### src/rtl/tmds_rx_pkg.sv
// Shared TMDS receive definitions: control tokens, alignment FSM states and
// the token classifier used by the word aligner.
package tmds_rx_pkg;

    localparam logic [9:0] TMDS_CTL0 = 10'h354;
    localparam logic [9:0] TMDS_CTL1 = 10'h0AB;
    localparam logic [9:0] TMDS_CTL2 = 10'h154;
    localparam logic [9:0] TMDS_CTL3 = 10'h2AB;

    typedef enum logic [2:0] {
        HUNT,
        SLIP,
        SETTLE,
        CONFIRM,
        LOCKED
    } align_state_t;

    function automatic logic is_ctl_token(input logic [9:0] w);
        return (w == TMDS_CTL0) || (w == TMDS_CTL1) ||
               (w == TMDS_CTL2) || (w == TMDS_CTL3);
    endfunction

endpackage

### src/rtl/gearbox_4to10.sv
// 4-bit to 10-bit repacker with a one-bit slip; the buffer keeps the oldest
// bit at position 0 and never holds more than 9 bits between cycles.
module gearbox_4to10 (
    input  logic       clkdiv4,
    input  logic       rxrst,
    input  logic [3:0] rxdata,
    input  logic       slip,
    output logic [9:0] word,
    output logic       valid
);

    logic [12:0] bit_buf_reg, bit_buf_next;
    logic [3:0]  cnt_reg, cnt_next;
    logic [9:0]  word_reg, word_next;
    logic        valid_reg, valid_next;
    logic [12:0] raw;
    logic [12:0] comb;
    logic [4:0]  n;

    always_comb begin
        // Bits above cnt in the buffer are always zero, so OR-merging is safe.
        raw          = ({9'd0, rxdata} << cnt_reg) | bit_buf_reg;
        comb         = slip ? (raw >> 1) : raw;
        n            = {1'b0, cnt_reg} + (slip ? 5'd3 : 5'd4);
        word_next    = word_reg;
        valid_next   = 1'b0;
        bit_buf_next = comb;
        cnt_next     = n[3:0];
        if (n >= 5'd10) begin
            word_next    = comb[9:0];
            valid_next   = 1'b1;
            bit_buf_next = comb >> 10;
            cnt_next     = 4'(n - 5'd10);
        end
    end

    always_ff @(posedge clkdiv4) begin
        if (rxrst) begin
            bit_buf_reg <= '0;
            cnt_reg     <= '0;
            word_reg    <= '0;
            valid_reg   <= 1'b0;
        end else begin
            bit_buf_reg <= bit_buf_next;
            cnt_reg     <= cnt_next;
            word_reg    <= word_next;
            valid_reg   <= valid_next;
        end
    end

    assign word  = word_reg;
    assign valid = valid_reg;

endmodule

### src/rtl/iserdese3_4to10_align.sv
// TMDS character aligner: repacks ISERDESE3 4-bit words into 10-bit characters
// and bitslips until a run of control tokens marks the character boundary.
module iserdese3_4to10_align
    import tmds_rx_pkg::*;
#(
    parameter int SEARCH_WORDS = 4096,
    parameter int LOCK_TOKENS  = 8,
    parameter int LOSS_WORDS   = 8192,
    parameter int SETTLE_WORDS = 2
) (
    input  logic       clkdiv4,
    input  logic       rxrst,
    input  logic [3:0] rxdata,
    output logic [9:0] rx_word,
    output logic       rx_valid,
    output logic       locked,
    output logic [3:0] slip_cnt
);

    localparam int SW_W = (SEARCH_WORDS > 1) ? $clog2(SEARCH_WORDS) : 1;
    localparam int TK_W = (LOCK_TOKENS  > 1) ? $clog2(LOCK_TOKENS)  : 1;
    localparam int LW_W = (LOSS_WORDS   > 1) ? $clog2(LOSS_WORDS)   : 1;
    localparam int ST_W = (SETTLE_WORDS > 1) ? $clog2(SETTLE_WORDS) : 1;

    align_state_t    state_reg, state_next;
    logic [SW_W-1:0] search_cnt_reg, search_cnt_next;
    logic [TK_W-1:0] tok_cnt_reg, tok_cnt_next;
    logic [LW_W-1:0] idle_cnt_reg, idle_cnt_next;
    logic [ST_W-1:0] settle_cnt_reg, settle_cnt_next;
    logic [3:0]      slip_cnt_reg, slip_cnt_next;
    logic            locked_reg;
    logic            tok;

    gearbox_4to10 u_gearbox (
        .clkdiv4 (clkdiv4),
        .rxrst   (rxrst),
        .rxdata  (rxdata),
        .slip    (state_reg == SLIP),
        .word    (rx_word),
        .valid   (rx_valid)
    );

    assign tok = is_ctl_token(rx_word);

    always_comb begin
        state_next      = state_reg;
        search_cnt_next = search_cnt_reg;
        tok_cnt_next    = tok_cnt_reg;
        idle_cnt_next   = idle_cnt_reg;
        settle_cnt_next = settle_cnt_reg;
        slip_cnt_next   = slip_cnt_reg;
        case (state_reg)
            HUNT: if (rx_valid) begin
                if (tok) begin
                    state_next   = CONFIRM;
                    tok_cnt_next = TK_W'(1);
                end else if (search_cnt_reg == SW_W'(SEARCH_WORDS - 1)) begin
                    state_next = SLIP;
                end else begin
                    search_cnt_next = search_cnt_reg + SW_W'(1);
                end
            end
            SLIP: begin
                // Words that land while slipping are ignored; SETTLE flushes the rest.
                state_next      = SETTLE;
                settle_cnt_next = '0;
                slip_cnt_next   = (slip_cnt_reg == 4'd9) ? 4'd0 : slip_cnt_reg + 4'd1;
            end
            SETTLE: if (rx_valid) begin
                if (settle_cnt_reg == ST_W'(SETTLE_WORDS - 1)) begin
                    state_next      = HUNT;
                    search_cnt_next = '0;
                end else begin
                    settle_cnt_next = settle_cnt_reg + ST_W'(1);
                end
            end
            CONFIRM: if (rx_valid) begin
                if (!tok) begin
                    state_next      = HUNT;
                    search_cnt_next = '0;
                end else if (tok_cnt_reg == TK_W'(LOCK_TOKENS - 1)) begin
                    state_next    = LOCKED;
                    idle_cnt_next = '0;
                end else begin
                    tok_cnt_next = tok_cnt_reg + TK_W'(1);
                end
            end
            LOCKED: if (rx_valid) begin
                if (tok) begin
                    idle_cnt_next = '0;
                end else if (idle_cnt_reg == LW_W'(LOSS_WORDS - 1)) begin
                    state_next      = HUNT;
                    search_cnt_next = '0;
                end else begin
                    idle_cnt_next = idle_cnt_reg + LW_W'(1);
                end
            end
            default: state_next = HUNT;
        endcase
    end

    always_ff @(posedge clkdiv4) begin
        if (rxrst) begin
            state_reg      <= HUNT;
            search_cnt_reg <= '0;
            tok_cnt_reg    <= '0;
            idle_cnt_reg   <= '0;
            settle_cnt_reg <= '0;
            slip_cnt_reg   <= '0;
            locked_reg     <= 1'b0;
        end else begin
            state_reg      <= state_next;
            search_cnt_reg <= search_cnt_next;
            tok_cnt_reg    <= tok_cnt_next;
            idle_cnt_reg   <= idle_cnt_next;
            settle_cnt_reg <= settle_cnt_next;
            slip_cnt_reg   <= slip_cnt_next;
            locked_reg     <= (state_next == LOCKED);
        end
    end

    assign locked   = locked_reg;
    assign slip_cnt = slip_cnt_reg;

endmodule

### config.mk
export PLATFORM = asap7
export DESIGN_NAME = iserdese3_4to10_align
export DESIGN_NICKNAME = d
export VERILOG_FILES = /design/src/rtl/tmds_rx_pkg.sv /design/src/rtl/gearbox_4to10.sv /design/src/rtl/iserdese3_4to10_align.sv
export SDC_FILE = /design/constraint.sdc
export NUM_CORES = 1
export LEC_CHECK = 0
export BUFFER_PORTS_ARGS = -buffer_cell BUFx2_ASAP7_75t_R
export CAP_MARGIN = 20
export CORE_MARGIN = 1.2
export CORE_UTILIZATION = 40
export CORNER = WC
export CTS_CLUSTER_DIAMETER = 8
export CTS_CLUSTER_SIZE = 10
export DETAILED_ROUTE_END_ITERATION = 8
export PLACE_DENSITY_LB_ADDON = 0.15
export SLEW_MARGIN = 10
export SYNTH_ARGS = -nofsm -noshare
export SYNTH_HDL_FRONTEND = slang
export SYNTH_SLANG_ARGS = --single-unit
### constraint.sdc
# times in ps, capacitances in fF
create_clock -name clkdiv4 -period 740 [get_ports clkdiv4]
set_input_delay 0 -clock clkdiv4 [delete_from_list [all_inputs] [get_ports clkdiv4]]
set_output_delay 0 -clock clkdiv4 [all_outputs]
set_load 3 [all_outputs]
==> results.py <==
metrics = {
    "clock_network": {
        "cts_max_level": 3,
        "cts_setup_buffers": 0,
        "cts.sinks": 64,
        "clk_latency_ps": 93,
        "hold_buffers": 3,
        "cts_repair_resize_count": 0,
        "clockRootBuffer": "BUFx4",
        "numCtsBuffers": 9,
        "cts_tree": "done",
        "cts_buffer_depth": 2,
        "path_clk_slew_ps": 33,
    },
    "placement": {
        "dp_hpwl_um": 705.8,
        "dp_slack_ps": 154.3,
        "port_buffers": 21,
        "dpl-instance-area_um2": 55.78,
        "globalplace.congestion": 0.5237,
    },
    "drt": {
        "dr.pass1.iters": 4,
        "wl_m3_um": 512,
        "ant_nets": 0,
        "wire_per_inst_um": 1.813,
        "totalWireLength_um": 988,
        "drt_first_iter_violations": 111,
        "vias": 3853,
        "drc": 0,
        "dr_wl_m4_um": 48,
        "routed_via_density": 7.070,
        "m2_length_um": 402,
    },
    "global_routing": {
        "grt_remaining_overflow": 0,
        "grt_pass1_vias": 3548,
        "grt_pass1_wl_mm": 1.629,
        "grt_max_degree": 23,
        "grt_use_total_pct": 6.434,
    },
    "worst_setup_path": {
        "worst_ep_arrival_time_ps": 660,
        "timing.critical_path.from_type": "flip-flop",
        "critPathCaptureType": "flip-flop",
        "critPathMaxFanout": 13,
        "crit_slowest_cell": "DFFHQNx1",
        "path_common_cell": "OR5x1",
        "critPathRequiredTime_ps": 812,
        "path_cells": "OR5x1 -> OR5x1 -> NAND2x1 -> AND4x2 -> OA21x2 -> AND5x1 -> OA31x2",
        "slowest_delay_ps": 112,
        "crit_type": "flip-flop to flip-flop",
    },
    "job": {
        "drv_cap": 0,
    },
    "logic_synthesis": {
        "synth_top_area_share_pct": 34.59,
        "synth_cells": 446,
        "yosys.cell_types.count": 36,
        "synth-seq-area-share_pct": 34.59,
        "syn_nets": 452,
        "yosysWarningCount": 1,
        "synth_top_area_cell": "DFFHQNx1",
        "synth_seq_cells": 64,
        "synth.area.top_cells": "DFFHQNx1 35%, AO21x1 5.4%, AND2x2 5.2%, OA21x2 4.9%, INVx1 4.5%",
        "syn_area_um2": 53.95,
        "syn_avg_cell_area_um2": 0.1210,
    },
    "finish": {
        "drive_above_1_share_pct": 30.80,
        "nets": 462,
        "n_antenna_cell": 0,
        "final_util_pct": 43.98,
        "area_growth_pct": 6.838,
        "n_fill_cell": 706,
        "fin_area_um2": 57.63,
    },
    "power_and_ir_drop": {
        "power_density_nw_per_um2": 3086,
        "p_leak_nw": 749.1,
        "ir_drop_mv": 1.267,
    },
    "floorplanning": {
        "rows": 42,
        "dieArea_um2": 196.4,
        "die_h_um": 14.01,
        "start_util_pct": 41.17,
        "num_io_pins": 22,
        "die_w_um": 14.01,
        "core_area_um2": 131.0,
    },
    "sta": {
        "fin_crit_ps": 588.4,
        "worst_pin_slew_ps": 208.5,
        "drv_slew": 0,
        "setup_ws_ps": 151.6,
        "finalClockSkew_ps": 7.259,
        "rsz0062_at_grt": "no",
        "setup_tns_ps": 0,
        "max-slew-margin-rel_pct": 34.84,
        "whs_ps": 23.83,
        "setup_viol": 0,
        "max_freq_ghz": 1.700,
        "hold_violations": 0,
        "fin_crit_sh_pct": 79.51,
    },
    "worst_hold_path": {
        "hold_path.class": "input port to flip-flop",
    },
    "run_status": {
        "status": "finished, final reports clean",
    },
}
-- cell usage after synthesis, drive strengths merged --
library cell,count
OR4,12
AND2,32
AND5,1
OR3,18
AO32,2
MAJ,1
DFFHQN,64
AND3,22
OR2,10
OAI22,1
BUF,27
OA21,26
AO33,1
AO21,33
OA31,2
AOI21,20
AO22,11
INV,57
NOR2,23
AND4,9
NAND2,26
OA211,17
OAI21,13
AO221,5
XNOR2,5
AO211,1
OR5,6
AOI221,1
-- layout by cell type (no fill, tap or decap), drive strengths merged, types with 5 or more instances in the layout --
master | synthesis | routed
NOR2 | 23 | 23
AO221 | 5 | 5
AOI21 | 20 | 20
INV | 57 | 61
XNOR2 | 5 | 5
OR3 | 18 | 18
BUF | 27 | 38
OR5 | 6 | 6
OR2 | 10 | 10
AO21 | 33 | 33
AND4 | 9 | 9
AND2 | 32 | 32
OR4 | 12 | 12
NAND2 | 26 | 26
AND3 | 22 | 22
DFFHQN | 64 | 64
OA21 | 26 | 26
OAI21 | 13 | 13
AO22 | 11 | 11
OA211 | 17 | 17
-- worst paths after layout --
check                                     start                 to  slack (ps)  depth (start not counted)
worst min-delay path                      rxrst  search_cnt_reg[3]          24                          6
worst max register to register  idle_cnt_reg[0]  search_cnt_reg[2]         152                          7
worst max-delay path            idle_cnt_reg[0]  search_cnt_reg[2]         152                          7
worst min register to register   tok_cnt_reg[2]     tok_cnt_reg[2]          83                          1
-- stage by stage --
step / total power, mW / std cells
after detailed placement: 0.1245 / 526
final: 0.1779 / 545
after global routing: 0.1838 / 545
after global placement: 0.1245 / 526
after floorplan: 0.1209 / 446
after CTS: 0.1792 / 545
-- critical path: cells and delay by family (launching register included) --
kind             cells  cell delay (ps)
AND/OR/NAND/NOR      5              350
flip-flops           1              112
AO/OA/AOI/OAI        2              103
-- kinds of logic after synthesis --
kind of cell / after synthesis / synth area share, %
and+or+nand+nor: 159 / 27.05
DFF: 64 / 34.59
buffers and inverters: 84 / 8.919
adders and majority gates: 1 / 0.2432
xor gates and xnor gates: 5 / 1.486
AOI/OAI and AO/OA: 133 / 27.70
-- area by class of cell --
| type | count | area (um2) | share of cell area, % |
|---|---|---|---|
| Clock inverter | 4 | 0.3208 | 0.5565 |
| Inverter | 57 | 2.522 | 4.376 |
| Sequential cell | 64 | 18.66 | 32.38 |
| Clock buffer | 12 | 1.312 | 2.277 |
| Timing Repair Buffer | 26 | 1.895 | 3.289 |
| Multi-Input combinational cell | 298 | 30.47 | 52.87 |
| Tap cell | 84 | 2.449 | 4.250 |
-- routing by layer --
layer | vias up | global-route usage [%] | share of wire, %
M3 | 131 | 13.35 | 52
M5 | 0 | 1.841 | 2.5
M2 | 2129 | 13.75 | 41
M7 | - | 0 | 0
M4 | 28 | 2.268 | 4.9
M1 | 1565 | - | -
M6 | 0 | 0 | 0
-- power by group --
group          leakage (nW)  internal [mW]  switching, mW
combinational           559         0.0145         0.0161
sequential              164         0.0867        0.00340
clock                  26.9         0.0264         0.0300
total                   749          0.128         0.0495
(Power assumes the default switching activity.)
